[src/rtl/outerprodrc_ctrl_pkg.sv]
// Shared definitions for the outer-product GEMM array sequencer: state encodings,
// stream window length and default array pipeline latency.
package outerprodrc_ctrl_pkg;

    typedef enum logic [2:0] {
        ST_IDLE  = 3'd0,
        ST_CLR   = 3'd1,
        ST_RUN   = 3'd2,
        ST_DRAIN = 3'd3,
        ST_DONE  = 3'd4
    } ctrlState_e;

    // Must track the registered-output latency of the unary array
    localparam int PIPE_LAT_DEF = 2;

    // Strobe delay line carries {valid, first, last}
    localparam int DLY_W = 3;

    function automatic int streamLen(input int bitWidth);
        return 1 << bitWidth;
    endfunction

endpackage

[src/rtl/outerprodrc_ctrl_dly.sv]
// Fixed-depth shift register aligning the {valid, first, last} strobes with
// the array's registered output; async active-high clear.
module outerprodrc_ctrl_dly
    import outerprodrc_ctrl_pkg::*;
#(
    parameter int DEPTH = PIPE_LAT_DEF,
    parameter int WIDTH = DLY_W
) (
    input  logic             iClk,
    input  logic             iRst,
    input  logic [WIDTH-1:0] iD,
    output logic [WIDTH-1:0] oQ
);

    logic [WIDTH-1:0] stages [DEPTH];

    always_ff @(posedge iClk or posedge iRst) begin
        if (iRst) begin
            for (int i = 0; i < DEPTH; i++) begin
                stages[i] <= '0;
            end
        end else begin
            stages[0] <= iD;
            for (int i = 1; i < DEPTH; i++) begin
                stages[i] <= stages[i-1];
            end
        end
    end

    assign oQ = stages[DEPTH-1];

endmodule

[src/rtl/outerprodrc_ctrl.sv]
// Sequencer for the unary outer-product GEMM array: clears, streams one full
// window per K-tile, drains the pipeline. Optional stall via OUTERPRODRC_CTRL_STALL_EN.
module outerprodrc_ctrl
    import outerprodrc_ctrl_pkg::*;
#(
    parameter int BITWIDTH = 8,
    parameter int TILEW    = 8,
    parameter int PIPE_LAT = PIPE_LAT_DEF
) (
    input  logic                iClk,
    input  logic                iRst,
    input  logic                iStart,
    input  logic [TILEW-1:0]    iNumTile,
`ifdef OUTERPRODRC_CTRL_STALL_EN
    input  logic                iStall,
`endif
    output logic                oBusy,
    output logic                oEn,
    output logic                oClr,
    output logic [TILEW-1:0]    oTileIdx,
    output logic [BITWIDTH-1:0] oCycIdx,
    output logic                oAccValid,
    output logic                oAccFirst,
    output logic                oAccLast,
    output logic                oDone
);

    localparam int STREAMLEN = streamLen(BITWIDTH);
    localparam logic [BITWIDTH-1:0] CYC_LAST = BITWIDTH'(STREAMLEN - 1);
    localparam int DRAIN_W = (PIPE_LAT > 1) ? $clog2(PIPE_LAT) : 1;
    localparam logic [DRAIN_W-1:0] DRAIN_INIT = DRAIN_W'(PIPE_LAT - 1);

    ctrlState_e          state;
    ctrlState_e          nextState;
    logic [TILEW-1:0]    numTile;
    logic [TILEW-1:0]    tileIdx;
    logic [BITWIDTH-1:0] cycIdx;
    logic [DRAIN_W-1:0]  drainCnt;
    logic                stall;
    logic                lastCyc;
    logic                lastTile;
    logic                runEn;
    logic [DLY_W-1:0]    dlyIn;
    logic [DLY_W-1:0]    dlyOut;

`ifdef OUTERPRODRC_CTRL_STALL_EN
    assign stall = iStall;
`else
    assign stall = 1'b0;
`endif

    assign lastCyc  = (cycIdx == CYC_LAST);
    // Compare against the latched count so iNumTile may change mid-job
    assign lastTile = (tileIdx == (numTile - TILEW'(1)));

    always_ff @(posedge iClk or posedge iRst) begin
        if (iRst) begin
            state <= ST_IDLE;
        end else begin
            state <= nextState;
        end
    end

    always_comb begin
        nextState = state;
        case (state)
            ST_IDLE: begin
                if (iStart) begin
                    nextState = (iNumTile == '0) ? ST_DONE : ST_CLR;
                end
            end
            ST_CLR:   nextState = ST_RUN;
            ST_RUN: begin
                if (!stall && lastCyc) begin
                    nextState = lastTile ? ST_DRAIN : ST_CLR;
                end
            end
            ST_DRAIN: begin
                if (drainCnt == '0) begin
                    nextState = ST_DONE;
                end
            end
            ST_DONE:  nextState = ST_IDLE;
            default:  nextState = ST_IDLE;
        endcase
    end

    always_comb begin
        runEn = (state == ST_RUN) && !stall;
        oEn   = runEn;
        oClr  = (state == ST_CLR);
        oDone = (state == ST_DONE);
        oBusy = (state != ST_IDLE);
        dlyIn = {runEn,
                 runEn && (tileIdx == '0) && (cycIdx == '0),
                 runEn && lastTile && lastCyc};
    end

    always_ff @(posedge iClk or posedge iRst) begin
        if (iRst) begin
            numTile  <= '0;
            tileIdx  <= '0;
            cycIdx   <= '0;
            drainCnt <= '0;
        end else begin
            case (state)
                ST_IDLE: begin
                    if (iStart && (iNumTile != '0)) begin
                        numTile <= iNumTile;
                        tileIdx <= '0;
                    end
                end
                ST_CLR: cycIdx <= '0;
                ST_RUN: begin
                    if (!stall) begin
                        cycIdx <= cycIdx + BITWIDTH'(1);
                        if (lastCyc && !lastTile) begin
                            tileIdx <= tileIdx + TILEW'(1);
                        end
                        if (lastCyc && lastTile) begin
                            drainCnt <= DRAIN_INIT;
                        end
                    end
                end
                ST_DRAIN: begin
                    if (drainCnt != '0) begin
                        drainCnt <= drainCnt - DRAIN_W'(1);
                    end
                end
                default: ;
            endcase
        end
    end

    outerprodrc_ctrl_dly #(
        .DEPTH (PIPE_LAT),
        .WIDTH (DLY_W)
    ) uDly (
        .iClk (iClk),
        .iRst (iRst),
        .iD   (dlyIn),
        .oQ   (dlyOut)
    );

    assign oAccValid = dlyOut[2];
    assign oAccFirst = dlyOut[1];
    assign oAccLast  = dlyOut[0];
    assign oTileIdx  = tileIdx;
    assign oCycIdx   = cycIdx;

endmodule

[config.mk]
export PLATFORM = ihp-sg13g2
export DESIGN_NAME = outerprodrc_ctrl
export DESIGN_NICKNAME = d
export VERILOG_FILES = /design/src/rtl/outerprodrc_ctrl_pkg.sv /design/src/rtl/outerprodrc_ctrl_dly.sv /design/src/rtl/outerprodrc_ctrl.sv
export SDC_FILE = /design/constraint.sdc
export NUM_CORES = 1
export LEC_CHECK = 0
export BUFFER_PORTS_ARGS = -buffer_cell sg13g2_buf_4
export CORE_MARGIN = 20
export CORE_UTILIZATION = 50
export DETAILED_ROUTE_END_ITERATION = 6
export HOLD_SLACK_MARGIN = 0.02
export MAX_ROUTING_LAYER = Metal4
export PLACE_DENSITY_LB_ADDON = 0.1
export SYNTH_ARGS = -nofsm -noshare
export SYNTH_HDL_FRONTEND = slang
export SYNTH_SLANG_ARGS = --single-unit
export TNS_END_PERCENT = 100
[constraint.sdc]
create_clock -name iClk -period 1.7 [get_ports iClk]
set_clock_uncertainty 0.05 [all_clocks]
set_input_delay 0.34 -clock iClk [delete_from_list [all_inputs] [get_ports iClk]]
set_output_delay 0.34 -clock iClk [all_outputs]
set_load 0.03 [all_outputs]
[ihp-sg13g2_excerpts/config.mk]
# From ihp-sg13g2/config.mk (excerpt)
# A value set with ?= is a default, which the design's own settings replace.
export DONT_USE_CELLS += \
sg13g2_lgcp_1 \
sg13g2_sighold \
sg13g2_slgcp_1 \
sg13g2_dfrbp_2
export MIN_ROUTING_LAYER    ?= Metal2
export MAX_ROUTING_LAYER    ?= Metal5
[ihp-sg13g2_excerpts/tech.lef]
# From ihp-sg13g2/lef/sg13g2_tech.lef (excerpt)
LAYER Metal1
  TYPE ROUTING ;
  DIRECTION HORIZONTAL ;
  PITCH 0.42 ;
  WIDTH 0.16 ;
END Metal1
LAYER Metal2
  TYPE ROUTING ;
  DIRECTION VERTICAL ;
  PITCH 0.48 ;
  WIDTH 0.20 ;
END Metal2
LAYER Metal3
  TYPE ROUTING ;
  DIRECTION HORIZONTAL ;
  PITCH 0.42 ;
  WIDTH 0.20 ;
END Metal3
LAYER Metal4
  TYPE ROUTING ;
  DIRECTION VERTICAL ;
  PITCH 0.48 ;
  WIDTH 0.20 ;
END Metal4
LAYER Metal5
  TYPE ROUTING ;
  DIRECTION HORIZONTAL ;
  PITCH 0.42 ;
  WIDTH 0.20 ;
END Metal5
# From ihp-sg13g2/lef/sg13g2_stdcell.lef (excerpt)
SITE CoreSite
  CLASS CORE ;
  SIZE 0.48 BY 3.78 ;
END CoreSite
[ihp-sg13g2_excerpts/setRC.tcl]
# From ihp-sg13g2/setRC.tcl (excerpt)
# Resistance in kohm and capacitance in pF, per um of wire. Final timing uses extracted values instead.
set_layer_rc -layer Metal2 -resistance 2.53519E-03 -capacitance 1.69121E-04
set_layer_rc -layer Metal3 -resistance 1.54329E-03 -capacitance 1.82832E-04
set_layer_rc -layer Metal4 -resistance 6.31424E-04 -capacitance 1.66454E-04
set_layer_rc -layer Metal5 -resistance 6.84051E-04 -capacitance 8.57431E-05
set_wire_rc -signal -resistance 2.07259E-03 -capacitance 1.73072E-04
set_wire_rc -clock -resistance 2.48603E-03 -capacitance 1.44812E-04
[ihp-sg13g2_excerpts/cells.lib]
/* Excerpt of the cell library that the flow read, with its values unchanged. Cells: for some kinds
   of gate, the type with the most instances after synthesis of the first run. Some cells of the
   worst setup path after layout of the first run are included. Some of that path's arcs have their
   delay table, with only the index points near the path's slews and loads. Where several tables fit
   an arc's edges, the slowest sets its delay; tables that set no delay on this path are left out.
   Everything else is left out. */
/* ihp-sg13g2/lib/sg13g2_stdcell_typ_1p20V_25C.lib */
library (sg13g2_stdcell_typ_1p20V_25C) {
  delay_model : table_lookup;
  capacitive_load_unit (1,pf);
  leakage_power_unit : "1pW";
  time_unit : "1ns";
  voltage_unit : "1V";
  input_threshold_pct_fall : 50;
  input_threshold_pct_rise : 50;
  nom_temperature : 25;
  nom_voltage : 1.2;
  output_threshold_pct_fall : 50;
  output_threshold_pct_rise : 50;
  slew_lower_threshold_pct_fall : 20;
  slew_lower_threshold_pct_rise : 20;
  slew_upper_threshold_pct_fall : 80;
  slew_upper_threshold_pct_rise : 80;
  operating_conditions (sg13g2_stdcell_typ_1p20V_25C) {
    process : 1;
    temperature : 25;
    voltage : 1.2;
  }
  lu_table_template (TIMING_DELAY_7x7ds1) {
    variable_1 : input_net_transition;
    variable_2 : total_output_net_capacitance;
  }
  cell (sg13g2_buf_1) {
    area : 7.2576;
    pin (X) {
      direction : "output";
      function : "A";
      timing () {
        related_pin : "A";
        timing_sense : positive_unate;
        timing_type : combinational;
        cell_rise (TIMING_DELAY_7x7ds1) {
          index_1 ("0.174, 0.3294, 0.6408");
          index_2 ("0.039, 0.0648");
          values ( \
            "0.214343, 0.286279", \
            "0.246186, 0.317797", \
            "0.292117, 0.363637" \
          );
        }
      }
    }
    pin (A) {
      direction : "input";
      capacitance : 0.00226339;
      rise_capacitance : 0.00229273;
      fall_capacitance : 0.00223405;
    }
  }
  cell (sg13g2_dfrbpq_1) {
    area : 48.9888;
    cell_leakage_power : 510.516;
    pin (Q) {
      direction : "output";
      function : "IQ";
      timing () {
        related_pin : "CLK";
        timing_sense : non_unate;
        timing_type : rising_edge;
        cell_fall (TIMING_DELAY_7x7ds1) {
          index_1 ("0.0186, 0.0966");
          index_2 ("0.001, 0.0234, 0.039, 0.0648");
          values ( \
            "0.154285, 0.209118, 0.243731, 0.300859", \
            "0.191894, 0.246853, 0.281603, 0.338701" \
          );
        }
      }
    }
    pin (CLK) {
      direction : "input";
      capacitance : 0.00276968;
      rise_capacitance : 0.00296935;
      fall_capacitance : 0.00253673;
    }
    pin (D) {
      direction : "input";
      capacitance : 0.00141962;
      rise_capacitance : 0.00140953;
      fall_capacitance : 0.00142972;
    }
    pin (RESET_B) {
      direction : "input";
      capacitance : 0.00508666;
      rise_capacitance : 0.00509659;
      fall_capacitance : 0.00507838;
    }
    ff (IQ,IQN) {
      clear : "RESET_B'";
      clocked_on : "CLK";
      next_state : "D";
    }
  }
  cell (sg13g2_mux2_1) {
    area : 18.144;
    cell_leakage_power : 246.339;
    pin (X) {
      direction : "output";
      function : "(!S*A0)+(S*A1)";
      timing () {
        related_pin : "S";
        timing_sense : negative_unate;
        timing_type : combinational;
        when : "(A0 * !A1)";
        cell_fall (TIMING_DELAY_7x7ds1) {
          index_1 ("0.0966, 0.174, 0.3294");
          index_2 ("0.001, 0.0234");
          values ( \
            "0.171992, 0.237997", \
            "0.193266, 0.259153", \
            "0.223782, 0.289763" \
          );
        }
      }
    }
    pin (A0) {
      direction : "input";
      capacitance : 0.00278055;
      rise_capacitance : 0.00282301;
      fall_capacitance : 0.00273808;
    }
    pin (A1) {
      direction : "input";
      capacitance : 0.00288461;
      rise_capacitance : 0.0029269;
      fall_capacitance : 0.00284232;
    }
    pin (S) {
      direction : "input";
      capacitance : 0.00505031;
      rise_capacitance : 0.00509659;
      fall_capacitance : 0.00500403;
    }
  }
  cell (sg13g2_nand3_1) {
    area : 9.072;
    cell_leakage_power : 87.1848;
    pin (Y) {
      direction : "output";
      function : "!(A*B*C)";
    }
    pin (A) {
      direction : "input";
      capacitance : 0.00287977;
      rise_capacitance : 0.00291574;
      fall_capacitance : 0.0028438;
    }
    pin (B) {
      direction : "input";
      capacitance : 0.00300949;
      rise_capacitance : 0.00311491;
      fall_capacitance : 0.00290407;
    }
    pin (C) {
      direction : "input";
      capacitance : 0.00297917;
      rise_capacitance : 0.00310025;
      fall_capacitance : 0.00285809;
    }
  }
  cell (sg13g2_nor2_1) {
    area : 7.2576;
    cell_leakage_power : 82.9235;
    pin (Y) {
      direction : "output";
      function : "!(A+B)";
    }
    pin (A) {
      direction : "input";
      capacitance : 0.00304068;
      rise_capacitance : 0.00301218;
      fall_capacitance : 0.00306918;
    }
    pin (B) {
      direction : "input";
      capacitance : 0.00291906;
      rise_capacitance : 0.00299277;
      fall_capacitance : 0.00284534;
    }
  }
  cell (sg13g2_nor3_1) {
    area : 9.072;
    pin (Y) {
      direction : "output";
      function : "!(A+B+C)";
      timing () {
        related_pin : "C";
        timing_sense : negative_unate;
        timing_type : combinational;
        cell_rise (TIMING_DELAY_7x7ds1) {
          index_1 ("0.0186, 0.0966, 0.174");
          index_2 ("0.001, 0.0234, 0.039");
          values ( \
            "0.05497, 0.255903, 0.392517", \
            "0.079928, 0.28532, 0.42247", \
            "0.0963977, 0.315647, 0.452484" \
          );
        }
      }
    }
    pin (A) {
      direction : "input";
      capacitance : 0.00301098;
      rise_capacitance : 0.00297013;
      fall_capacitance : 0.00305182;
    }
    pin (B) {
      direction : "input";
      capacitance : 0.00302226;
      rise_capacitance : 0.00301265;
      fall_capacitance : 0.00303188;
    }
    pin (C) {
      direction : "input";
      capacitance : 0.00289876;
      rise_capacitance : 0.00297618;
      fall_capacitance : 0.00282134;
    }
  }
  cell (sg13g2_o21ai_1) {
    area : 9.072;
    cell_leakage_power : 126.64;
    pin (Y) {
      direction : "output";
      function : "!((A1+A2)*B1)";
      timing () {
        related_pin : "B1";
        timing_sense : negative_unate;
        timing_type : combinational;
        when : "(!A1 * A2)";
        cell_rise (TIMING_DELAY_7x7ds1) {
          index_1 ("0.0186, 0.0966");
          index_2 ("0.001, 0.0234");
          values ( \
            "0.0262113, 0.103863", \
            "0.049992, 0.147256" \
          );
        }
      }
    }
    pin (A1) {
      direction : "input";
      capacitance : 0.00337155;
      rise_capacitance : 0.00346418;
      fall_capacitance : 0.00327892;
    }
    pin (A2) {
      direction : "input";
      capacitance : 0.0033406;
      rise_capacitance : 0.00352754;
      fall_capacitance : 0.00315366;
    }
    pin (B1) {
      direction : "input";
      capacitance : 0.00320963;
      rise_capacitance : 0.00329962;
      fall_capacitance : 0.00311964;
    }
  }
  cell (sg13g2_or4_1) {
    area : 14.5152;
    pin (X) {
      direction : "output";
      function : "(A+B+C+D)";
      timing () {
        related_pin : "B";
        timing_sense : positive_unate;
        timing_type : combinational;
        cell_fall (TIMING_DELAY_7x7ds1) {
          index_1 ("0.0186, 0.0966");
          index_2 ("0.001, 0.0234");
          values ( \
            "0.181325, 0.268258", \
            "0.207851, 0.294941" \
          );
        }
      }
    }
    pin (A) {
      direction : "input";
      capacitance : 0.00258785;
      rise_capacitance : 0.00260102;
      fall_capacitance : 0.00257468;
    }
    pin (B) {
      direction : "input";
      capacitance : 0.00249715;
      rise_capacitance : 0.00253225;
      fall_capacitance : 0.00246206;
    }
    pin (C) {
      direction : "input";
      capacitance : 0.00246439;
      rise_capacitance : 0.00251537;
      fall_capacitance : 0.00241342;
    }
    pin (D) {
      direction : "input";
      capacitance : 0.00238229;
      rise_capacitance : 0.00248657;
      fall_capacitance : 0.00227801;
    }
  }
}
; Word-level counts from Yosys, hierarchy flattened
; Cells that the tools add are included.
[op_classes]
n_addsub = 4
eq_ne = 12
muxes = 13
n_reduce_logical = 21
[op_table]
columns = operator, n
row1 = 8-bit case mux with 2 select lines, 2
row2 = 8-bit logical NOT, 3
row3 = "8-bit by 1-bit adder with 8-bit output, second input constant", 2
row4 = 8-bit 2-to-1 mux, 2
row5 = 3-bit 2-to-1 mux, 4
row6 = 3-bit case mux with 4 select lines, 1
row7 = 8-bit == test, 1
row8 = "8-bit == test, second input constant", 1
row9 = "2-bit inequality test, second input constant", 4
row10 = 8-bit nonzero test, 1
row11 = "8-bit by 1-bit subtractor with 8-bit output, second input constant", 1
row12 = 1-bit logical AND, 7
row13 = "3-bit by 2-bit == test with 1-bit output, second input constant", 2
row14 = 3-bit AND reduction, 2
row15 = 2-bit nonzero test, 3
row16 = "2-bit by 1-bit inequality test with 1-bit output, second input constant", 2
row17 = 2-bit AND reduction, 2
row18 = "3-bit by 1-bit == test with 1-bit output, second input constant", 1
row19 = "3-bit == test, second input constant", 1
row20 = 3-bit logical NOT, 1
row21 = 3-bit nonzero test, 1
row22 = 1-bit 2-to-1 mux, 2
row23 = 2-bit 2-to-1 mux, 1
row24 = 1-bit case mux with 2 select lines, 1
row25 = other kinds (2), 2
[word_totals]
reg_bits = 34
in_bits = 11
output_inout_bits = 23

; Logic depth before layout (Yosys ltp)
; Gate-level depths: netlist of the first run.
[depth]
depth_word = 6
ltp_mapped = 9
ltp_nobuf = 7

; Hierarchy
; A second synthesis of the first run with hierarchy kept.
[hier_totals]
hier_cells = 221
area_unflattened_um2 = 3619.7
[modules_own_cells]
columns = mod, n_inst, cells_each, area_each_um2, seq_area_each_um2
row1 = outerprodrc_ctrl, 1, 211, 3296.7, 1371.7
row2 = outerprodrc_ctrl_dly, 1, 10, 323.0, 293.9

; Worst setup path before layout of the first run
; No wires, ideal clock.
[synth_timing]
kind = register -> register
startpoint = reg tileIdx[7], in the netlist oTileIdx[7]
endpoint = reg drainCnt
setup_time_ns = 0.124
arrival_time_ns = 1.204
required_ns = 1.526
setup_slack_ns = 0.322
stages_incl_launch_ff = 8
n_path_buf = 1
synth_period_minus_slack_ns = 1.378
cell_sequence = dfrbpq_1 xnor2_1 mux2_1 mux2_1 nor4_2 buf_8 nand3_1 a21oi_1
[synth_between]
elab_chain_len = 4
[synth_rtl]
columns = item, line
row1 = start: declaration, outerprodrc_ctrl.sv:36  ; logic [TILEW-1:0] tileIdx;
row2 = start signal: assignment, outerprodrc_ctrl.sv:118  ; tileIdx <= tileIdx + TILEW'(1);
row3 = 8-bit == test, outerprodrc_ctrl.sv:54  ; assign lastTile = (tileIdx == (numTile - TILEW'(1)));
row4 = 1-bit logical AND, outerprodrc_ctrl.sv:120  ; if (lastCyc && lastTile) begin
row5 = 2-bit by 1-bit inequality test with 1-bit output (no line), --
row6 = 2-bit AND reduction (no line), --
row7 = end signal: assignment, outerprodrc_ctrl.sv:127  ; drainCnt <= drainCnt - DRAIN_W'(1);
row8 = end: declaration, outerprodrc_ctrl.sv:38  ; logic [DRAIN_W-1:0] drainCnt;
; Every way passes these cells.
; A chain may end at the register's enable or synchronous reset.

; Worst setup path in the final report of the first run
[layout_timing]
startpoint = reg numTile[1]
endpoint = reg tileIdx[6], in the netlist oTileIdx[6]
[layout_between]
elab_chain_len = 6
[layout_rtl]
columns = item, line
row1 = start: declaration, outerprodrc_ctrl.sv:35  ; logic [TILEW-1:0] numTile;
row2 = start signal: assignment, outerprodrc_ctrl.sv:109  ; numTile <= iNumTile;
row3 = 8-bit by 1-bit subtractor with 8-bit output, outerprodrc_ctrl.sv:54
row4 = 8-bit == test, outerprodrc_ctrl.sv:54
row5 = 1-bit logical NOT, outerprodrc_ctrl.sv:117  ; if (lastCyc && !lastTile) begin
row6 = 1-bit logical AND, outerprodrc_ctrl.sv:117
row7 = 2-bit by 1-bit inequality test with 1-bit output (no line), --
row8 = 3-bit AND reduction (no line), --
; Every way passes these cells.

; The excerpt's cells in the synthesized netlist of the first run
[synth_cells_by_type]
columns = cell_type, n, area_um2
row1 = dfrbpq_1, 34, 1665.6
row2 = o21ai_1, 31, 281.2
row3 = nand3_1, 18, 163.3
row4 = mux2_1, 13, 235.9
row5 = nor2_1, 9, 65.3
row6 = or4_1, 2, 29.0
row7 = nor3_1, 2, 18.1
row8 = buf_1, 1, 7.3
row9 = other types (22), 86, 860.0
row10 = all cells, 196, 3325.8

; Cell delays on the worst setup path of the routed design of the first run
; With extracted wires. A load is pins plus wire; the timer also models wire resistance, so a delay can differ from the table's value at that load.
[layout_path_start]
kind = register -> register
launch_clk_at_ns = 0.2182
[layout_path_arcs]
columns = cell_type, arc, edge_in_out, input_wire_delay_ns, input_transition_ns, fanout, load_pF, cell_delay_ns, out_arrival_ns
row1 = dfrbpq_1, CLK to Q, rise to fall, 0.0000, 0.0391, 5, 0.0271, 0.2270, 0.4452
row2 = or4_1, B to X, fall to fall, 0.0002, 0.0886, 2, 0.0120, 0.2479, 0.6933
row3 = nor3_1, C to Y, fall to rise, 0.0001, 0.0699, 1, 0.0060, 0.1165, 0.8100
row4 = mux2_1, S to X, rise to fall, 0.0000, 0.1157, 1, 0.0065, 0.1934, 1.0034
row5 = nor4_2, A to Y, fall to rise, 0.0000, 0.0445, 4, 0.0168, 0.2143, 1.2178
row6 = buf_1, A to X, rise to rise, 0.0001, 0.1954, 8, 0.0406, 0.2230, 1.4408
row7 = o21ai_1, A1 to Y, rise to fall, 0.0002, 0.1712, 1, 0.0062, 0.1160, 1.5571
row8 = o21ai_1, B1 to Y, fall to rise, 0.0001, 0.0700, 1, 0.0016, 0.0442, 1.6014
[layout_path_end]
arrival_time_ns = 1.6014
required_ns = 1.7342
setup_slack_ns = 0.1328

==> impl_metrics.ini, run 1 <==
[synth]
yosysTopAreaCellShare_pct = 50.1
ys_seq_area_share_pct = 50.1
synth_area_leaders = dfrbpq_1, o21ai_1, mux2_1, nand3_1, nand2_1
ys_warn_count = 1
muxShareOfSynthArea_pct = 7.09
synth-compound-area-share_pct = 11.5
yosysTopAreaCell = dfrbpq_1
synthDistinctLibCells = 30
synth_xor_area_share_pct = 2.62
synth_comb_area_leader = simple AND/OR/NAND/NOR gates
ys_ff_latch = 34
netlist_area_mm2 = 0.00333
yosys.area_share.simple_pct = 24.6
synth_nets = 207
netlist_instances = 196
syn_area_per_cell_um2 = 17.0

[power]
p_sw_share_pct = 31.7
pwr-share-clk_pct = 12.7
p_comb_share_pct = 35.9
power_leakage_nw = 159
peakVddDrop_v = 0.00742
p_switching_w = 0.000983
seqPwrFrac_pct = 51.4
p_int_w = 0.00211
cellPowerDensity_mw_per_mm2 = 781

[timing]
tns_ns = 0
hold_violations = 0
relSlewSlack_pct = 85.5
fin_ws_ns = 0.133
whs_ns = 0.146
drv_fanout = 0
period_needed_ns = 1.57
fmax_mhz = 638
slew_violations = 0
rsz0062_at_grt = no
fin_crit_sh_pct = 92.2
final-setup-viol-count = 0
worst_slew_pin_slew_ns = 0.363

[worst_setup_path]
reg2reg_slack_ns = 0.13
slowest_stage = or4_1
cp_cell_sequence = or4_1 -> nor3_1 -> mux2_1 -> nor4_2 -> buf_1 -> o21ai_1 -> o21ai_1
cpPeakStageDelay_ns = 0.25
cp_max_fo = 8
arrival_ns = 1.60
cp_top_family = simple AND/OR/NAND/NOR gates
crit_type = flop to flop
cp_num_buf_inv = 1
cp-end-kind = flop
crit_top_cell = o21ai_1
start_kind = flop
crit_required_ns = 1.73

[detailed_routing]
drtIter0Drc = 72
wl_metal2_um = 3060
drc = 0
wl_metal4_um = 211
wl_per_cell_um = 24.6
drt_wl_total_um = 6080
metal3_length_um = 2810
drt_first_pass_iters = 4
dr_total_vias = 1577
vias_per_cell = 6.38
drtAntennaViolNets = 0

[floorplanning]
die_x_um = 122
initial_core_util_pct = 54.2
fp.dieArea_mm2 = 0.0148
ioPinCount = 34
die_h_um = 122
n_tap_cell = 0
core_mm2 = 0.00613
row_count = 20

[min_path]
hold_class = flop to flop

[layout]
drive_gt1_share_pct = 19.8
nets = 254
multi_input_area_mm2 = 0.00152
seqCellArea_mm2 = 0.00167
diodes = 0
fillers = 306
syn2layout_area_growth_pct = 19.3

[clock_network]
cts.sinks = 34
clk_pin_slew_ns = 0.04
h-tree-depth = 3
cts-buffers-inserted = 9
insertion_delay_ns = 0.22
holdBufCountCts = 0
cts_resized = 0
tritoncts = built
cts_root_buffer = buf_4
post-cts-setup-buffers = 0
cts_buffer_depth = 2

[global_routing]
grt_max_degree = 9
grt_pass1_wl_um = 9870
overflow = 0
antenna_found_initial = 0
grt_usage_pct = 8.53
grt_pass1_vias = 1592

[placement]
finalWeightedCongestion = 0.645
pre_cts_ws_ns = 0.134
place_hpwl_um = 4700
port_buffers = 33

[status]
status = finished, final reports clean

[job]
cap_violations = 0
-- worst reg2reg max path, delay by kind of cell (launching register included) --
kind / cells / stage delay [ns]
compound gates: 2 / 0.16
mux: 1 / 0.19
simple gates: 3 / 0.58
flops: 1 / 0.23
buf+inv: 1 / 0.22
-- cells in the final DEF, fill, tap and decap left out, types with 3 or more instances in the layout --
cell type / netlist / final
nor4_1: 6 / 6
nand4_1: 3 / 3
buf_1: 1 / 8
nor4_2: 3 / 3
xnor2_1: 4 / 4
nand2b_1: 5 / 5
o21ai_1: 31 / 31
buf_4: 0 / 42
nand3_1: 18 / 18
and4_1: 3 / 3
dfrbpq_1: 34 / 34
buf_2: 6 / 3
mux2_1: 13 / 13
nand2_1: 16 / 16
nor2_1: 9 / 9
a21oi_1: 7 / 7
and2_1: 3 / 3
inv_1: 8 / 14
nor2b_1: 6 / 6
or2_1: 6 / 6
-- flip-flops by register name (all words and copies together), names as in the netlist --
| register | count |
|---|---|
| drainCnt | 1 |
| uDly.oQ | 3 |
| state | 3 |
| numTile | 8 |
| oCycIdx | 8 |
| uDly.stages | 3 |
| oTileIdx | 8 |
-- power by group through the flow --
stage / clock network [W] / logic (W) / registers [W]
after floorplan: 0 / 0.000738 / 0.00163
after global placement: 0 / 0.00109 / 0.00159
after detailed placement: 0 / 0.00112 / 0.00161
after CTS: 0.000408 / 0.00112 / 0.00159
after global routing: 0.000443 / 0.00123 / 0.00162
final: 0.000394 / 0.00111 / 0.00159
-- synth_stat cells --
master     n
nor4_2     3
nor3_1     2
or4_1      2
a221oi_1   1
nand2b_1   5
o21ai_1   31
xor2_1     2
buf_2      6
or2_1      6
a22oi_1    1
nor4_1     6
inv_1      8
a21o_1     1
xnor2_1    4
or3_1      1
a21oi_1    7
nor2b_1    6
nand3b_1   1
nand3_1   18
nand2_1   16
inv_2      1
nor2_1     9
buf_8      1
and3_1     1
mux2_1    13
and4_1     3
dfrbpq_1  34
nand4_1    3
and2_1     3
buf_1      1
-- layer usage --
metal	track usage, %	share of wire [%]
Metal2	15.3	50
Metal5	-	0
Metal3	9.81	46
Metal4	0.0326	3.5
-- worst paths after layout --
path                                           end                     start  cells after the start
max                        oTileIdx[6]$_DFFE_PP0P_    numTile[1]$_DFFE_PP0P_                      7
min                           uDly.oQ[2]$_DFF_PP0_  uDly.stages[5]$_DFF_PP0_                      0
max reg2reg                oTileIdx[6]$_DFFE_PP0P_    numTile[1]$_DFFE_PP0P_                      7
min reg2reg                   uDly.oQ[2]$_DFF_PP0_  uDly.stages[5]$_DFF_PP0_                      0
max in group asynchronous  oTileIdx[5]$_DFFE_PP0P_                      iRst                      4
min in group asynchronous     state[0]$_DFFE_PP0P_                      iRst                      2
-- layout make-up --
type	count	share of cell area (%)
clock inverters	6	0.823
multi-input cells	145	38.4
flip-flops and latches	34	42.0
clock buffers	9	3.29
inverters	9	1.28
repair buffers	44	14.2
-- through the flow --
stage,area [µm²],std cells,utilization (%),total power [W]
2_1_floorplan,3330,196,-,0.00237
3_5_place_dp,3800,232,62.0,0.00272
3_3_place_gp,3800,232,62.0,0.00268
5_1_grt,3970,247,64.7,0.00329
6_report,3970,247,64.7,0.00310
4_1_cts,3970,247,64.7,0.00312
-- logic make-up (layout without fill, tap and decap cells) --
logic type      after synthesis  after routing
flops                        34             34
compound gates               41             41
xor+xnor                      6              6
buf+inv                      17             68
mux                          13             13
simple gates                 85             85
Note: power is estimated with default switching activity, not from simulation.
==> inputs of run 2 (changes only) <==
CORE_UTILIZATION = 40   (was 50)
SYNTH_HIERARCHICAL = 1   (was not set)
clock period = 1.9 ns   (was 1.7 ns; I/O delays follow)
==> impl_metrics.ini, run 2 <==
[clock_network]
cts_resized = 0
h-tree-depth = 3
cts-buffers-inserted = 9
cts_buffer_depth = 2
holdBufCountCts = 0
tritoncts = built
cts.sinks = 34
cts_root_buffer = buf_4
insertion_delay_ns = 0.23
clk_pin_slew_ns = 0.04
post-cts-setup-buffers = 0

[global_routing]
grt_max_degree = 9
grt_pass1_wl_um = 11600
grt_usage_pct = 8.12
antenna_found_initial = 0
overflow = 0
grt_pass1_vias = 1851

[timing]
rsz0062_at_grt = no
whs_ns = 0.144
relSlewSlack_pct = 84.3
slew_violations = 0
tns_ns = 0
hold_violations = 0
fin_ws_ns = 0.173
drv_fanout = 0
fmax_mhz = 579
fin_crit_sh_pct = 90.9
final-setup-viol-count = 0
period_needed_ns = 1.73
worst_slew_pin_slew_ns = 0.393

[worst_setup_path]
start_kind = flop
arrival_ns = 1.30
crit_type = flop to primary output
reg2reg_slack_ns = 0.27
crit_path_start = state[2]$_DFFE_PP0P_
cp-end-kind = primary output
crit_required_ns = 1.47
cp_max_fo = 8
r2r_start = numTile[0]$_DFFE_PP0P_

[synth]
yosysTopAreaCell = dfrbpq_1
ys_ff_latch = 34
yosysTopAreaCellShare_pct = 46.0
syn_area_per_cell_um2 = 16.4
ys_seq_area_share_pct = 46.0
netlist_instances = 221
synth_area_leaders = dfrbpq_1, o21ai_1, nand3_1, mux2_1, nor4_1
synthDistinctLibCells = 34
synth_nets = 232
ys_top_cells_by_count = dfrbpq_1, o21ai_1, nand3_1
netlist_area_mm2 = 0.00362
ys_warn_count = 4
synth_ff_type = dfrbpq_1
synth.most_common_cell = dfrbpq_1

[detailed_routing]
vias_per_cell = 6.49
drc = 0
wl_per_cell_um = 26.7
dr_total_vias = 1790
drtAntennaViolNets = 0
drt_wl_total_um = 7360
drt_first_pass_iters = 4
drtIter0Drc = 78

[min_path]
hold_start = uDly/stages[3]$_DFF_PP0_
hold_class = flop to flop

[placement]
dpl.cell_count = 261
port_buffers = 33
pre_cts_ws_ns = 0.276
finalWeightedCongestion = 0.604
place_hpwl_um = 5610

[floorplanning]
n_tap_cell = 0
die_x_um = 135
fp.dieArea_mm2 = 0.0183
core_mm2 = 0.00858
die_h_um = 135
ioPinCount = 34
row_count = 24
initial_core_util_pct = 42.2

[layout]
layout_common_cells = buf_4, dfrbpq_1, o21ai_1
syn2layout_area_growth_pct = 17.5
nets = 283
drive_gt1_share_pct = 18.5
diodes = 0
layout_commonest_cell = buf_4
post-route-util_pct = 49.6
fillers = 514
instances_no_fill = 276

[job]
cap_violations = 0

[status]
status = finished, final reports clean

[power]
power_leakage_nw = 291
peakVddDrop_v = 0.00487
cellPowerDensity_mw_per_mm2 = 740
[run 2: cell families after synthesis]
kind of cell | after synthesis | share of synthesized area, %
buffers and inverters | 23 | 5.86
AND/OR/NAND/NOR | 110 | 30.2
flip-flops | 34 | 46.0
multiplexers | 10 | 5.06
XOR/XNOR | 7 | 2.81
AO/OA/AOI/OAI | 37 | 10.0
[run 2: layer usage]
metal / GRT usage (%) / routed length [µm]
Metal2: 15.0 / 3990
Metal4: 0 / 176
Metal3: 9.07 / 3190
Metal5: - / 0
[run 2: worst paths after layout]
check                                                end  cells after the start
worst min register to register      uDly/oQ[0]$_DFF_PP0_                      0
min in group asynchronous       uDly/stages[4]$_DFF_PP0_                      2
worst max register to register   oTileIdx[7]$_DFFE_PP0P_                      7
worst max-delay path                                 oEn                      4
max in group asynchronous         numTile[3]$_DFFE_PP0P_                      4
worst min-delay path                uDly/oQ[0]$_DFF_PP0_                      0
[run 2: critical path, stage by stage, from the launching register on]
cell and delay, ns:
dfrbpq_1 0.21, nor2_1 0.12, nand2_1 0.30, inv_1 0.26, buf_4 0.18
[run 2: area by class of cell]
type | instances | area [µm²] | area share (%)
Multi-Input combinational cell | 164 | 1740 | 40.9
Timing Repair Buffer | 54 | 633 | 14.9
Inverter | 9 | 50.8 | 1.19
Clock buffer | 9 | 131 | 3.07
Sequential cell | 34 | 1670 | 39.1
Clock inverter | 6 | 32.7 | 0.768
[run 2: where the power goes]
group	internal (W)	switching [W]
Combinational	0.000585	0.000730
Sequential	0.00130	0.000169
Clock	0.000183	0.000183
Total	0.00207	0.00108
[run 2: metrics by stage]
| stage | power, W | area [µm²] |
|---|---|---|
| after floorplan | 0.00241 | 3620 |
| after CTS | 0.00317 | 4250 |
| final | 0.00315 | 4250 |
| after global placement | 0.00280 | 4090 |
| after global routing | 0.00333 | 4250 |
| after detailed placement | 0.00280 | 4090 |
==> inputs of run 3 (changes only) <==
CAP_MARGIN = 5   (was not set)
PLACE_DENSITY = 0.58   (was not set)
PLACE_DENSITY_LB_ADDON = not set   (was 0.1)
==> impl_metrics.ini, run 3 (synthesized netlist as in run 2, its figures left out) <==
[global_routing]
overflow = 0
grt_usage_pct = 7.85
grt_max_degree = 9
antenna_found_initial = 0
grt_pass1_wl_um = 11300
grt_pass1_vias = 1734

[timing]
period_needed_ns = 1.60
fin_crit_sh_pct = 84.3
worst_slew_pin_slew_ns = 0.366
hold_violations = 0
fmax_mhz = 624
tns_ns = 0
drv_fanout = 0
relSlewSlack_pct = 85.4
whs_ns = 0.148
rsz0062_at_grt = no
slew_violations = 0
final-setup-viol-count = 0

[min_path]
hold_class = flop to flop
hold_start = uDly/stages[5]$_DFF_PP0_
hold_depth = 0
hold_end = uDly/oQ[2]$_DFF_PP0_

[power]
power_leakage_nw = 293
p_comb_share_pct = 40.4
peakVddDrop_v = 0.00426
cellPowerDensity_mw_per_mm2 = 734
pwr-share-clk_pct = 11.6
p_sw_share_pct = 33.7
p_int_w = 0.00206
seqPwrFrac_pct = 48.0
p_switching_w = 0.00105

[worst_setup_path]
reg2reg_slack_ns = 0.30
r2r_end = oTileIdx[2]$_DFFE_PP0P_
slowest_stage = nor4_2
cp_top_family = simple AND/OR/NAND/NOR gates
crit_required_ns = 1.94
crit_top_cell = nor4_2
crit_type = flop to flop
start_kind = flop
cp-end-kind = flop
cp_max_fo = 8
r2r_start = numTile[1]$_DFFE_PP0P_
cpPeakStageDelay_ns = 0.32
cp_num_buf_inv = 1
arrival_ns = 1.65
cp_cell_sequence = nor4_2 -> nand2_2 -> and4_1 -> nor4_2 -> buf_1 -> nand3b_1 -> nand4_1
ff2ff_path_depth = 7

[detailed_routing]
dr_total_vias = 1729
drt_first_pass_iters = 4
wl_per_cell_um = 25.4
vias_per_cell = 6.31
drtAntennaViolNets = 0
drc = 0
drtIter0Drc = 79
drt_wl_total_um = 6970

[floorplanning]
row_count = 24
n_tap_cell = 0
initial_core_util_pct = 42.2
ioPinCount = 34
fp.dieArea_mm2 = 0.0183
core_mm2 = 0.00858
die_h_um = 135
die_x_um = 135

[clock_network]
insertion_delay_ns = 0.23
tritoncts = built
cts_buffer_depth = 2
cts.sinks = 34
cts-buffers-inserted = 9
cts_root_buffer = buf_4
h-tree-depth = 3
post-cts-setup-buffers = 0
holdBufCountCts = 0
clk_pin_slew_ns = 0.05
cts_resized = 0

[layout]
syn2layout_area_growth_pct = 17.1
layout_common_cells = buf_4, dfrbpq_1, o21ai_1
diodes = 0
instances_no_fill = 274
layout_commonest_cell = buf_4
nets = 281
drive_gt1_share_pct = 18.2

[placement]
place_hpwl_um = 5370
dpl.cell_count = 259
finalWeightedCongestion = 0.620
port_buffers = 33

[status]
status = finished, final reports clean

[job]
cap_violations = 0
run 3: area by class of cell:
type / instances / area [µm²]
repair buffers: 52 / 617
clock buffers: 9 / 131
flip-flops and latches: 34 / 1670
multi-input cells: 164 / 1740
inverters: 9 / 50.8
clock inverters: 6 / 32.7
fillers: 511 / 4340
run 3: power groups by stage:
stage / clock (W) / sequential, W / combinational, W
floorplan: 0 / 0.00155 / 0.000864
detailed placement: 0 / 0.00151 / 0.00127
finish: 0.000361 / 0.00149 / 0.00126
global route: 0.000400 / 0.00153 / 0.00138
global placement: 0 / 0.00151 / 0.00126
CTS: 0.000367 / 0.00150 / 0.00127
run 3: how the worst max path moves through the flow:
stage / from / end / slack (ns) / cells after the start
after CTS: numTile[1]$_DFFE_PP0P_ / oTileIdx[2]$_DFFE_PP0P_ / 0.29 / 7
after global routing: numTile[1]$_DFFE_PP0P_ / oTileIdx[2]$_DFFE_PP0P_ / 0.14 / 7
after global placement: numTile[0]$_DFFE_PP0P_ / oTileIdx[2]$_DFFE_PP0P_ / 0.31 / 7
final: numTile[1]$_DFFE_PP0P_ / oTileIdx[2]$_DFFE_PP0P_ / 0.30 / 7
after detailed placement: numTile[0]$_DFFE_PP0P_ / oTileIdx[2]$_DFFE_PP0P_ / 0.31 / 7
after floorplan: oTileIdx[3]$_DFFE_PP0P_ / drainCnt$_DFFE_PP0P_ / 0.40 / 6
run 3: through the flow:
step	total power [W]	utilization (%)	cell area, µm²	worst slack, ns
2_1_floorplan	0.00241	-	3620	0.400
3_3_place_gp	0.00277	47.5	4080	0.307
3_5_place_dp	0.00278	47.5	4080	0.307
4_1_cts	0.00314	49.4	4240	0.287
5_1_grt	0.00331	49.4	4240	0.137
6_report	0.00311	49.4	4240	0.297
run 3: layer usage:
| layer | global-route usage (%) | wire length [µm] | up-vias |
|---|---|---|---|
| Metal5 | - | 0 | - |
| Metal4 | 0.157 | 183 | 0 |
| Metal3 | 8.94 | 3260 | 32 |
| Metal2 | 14.1 | 3520 | 767 |
| Metal1 | - | - | 930 |
run 3: worst reg2reg max path: cells and delay by family, from the launching register on:
kind,cells,stage delay (ns)
buf+inv,1,0.20
flops,1,0.23
simple gates,6,0.98
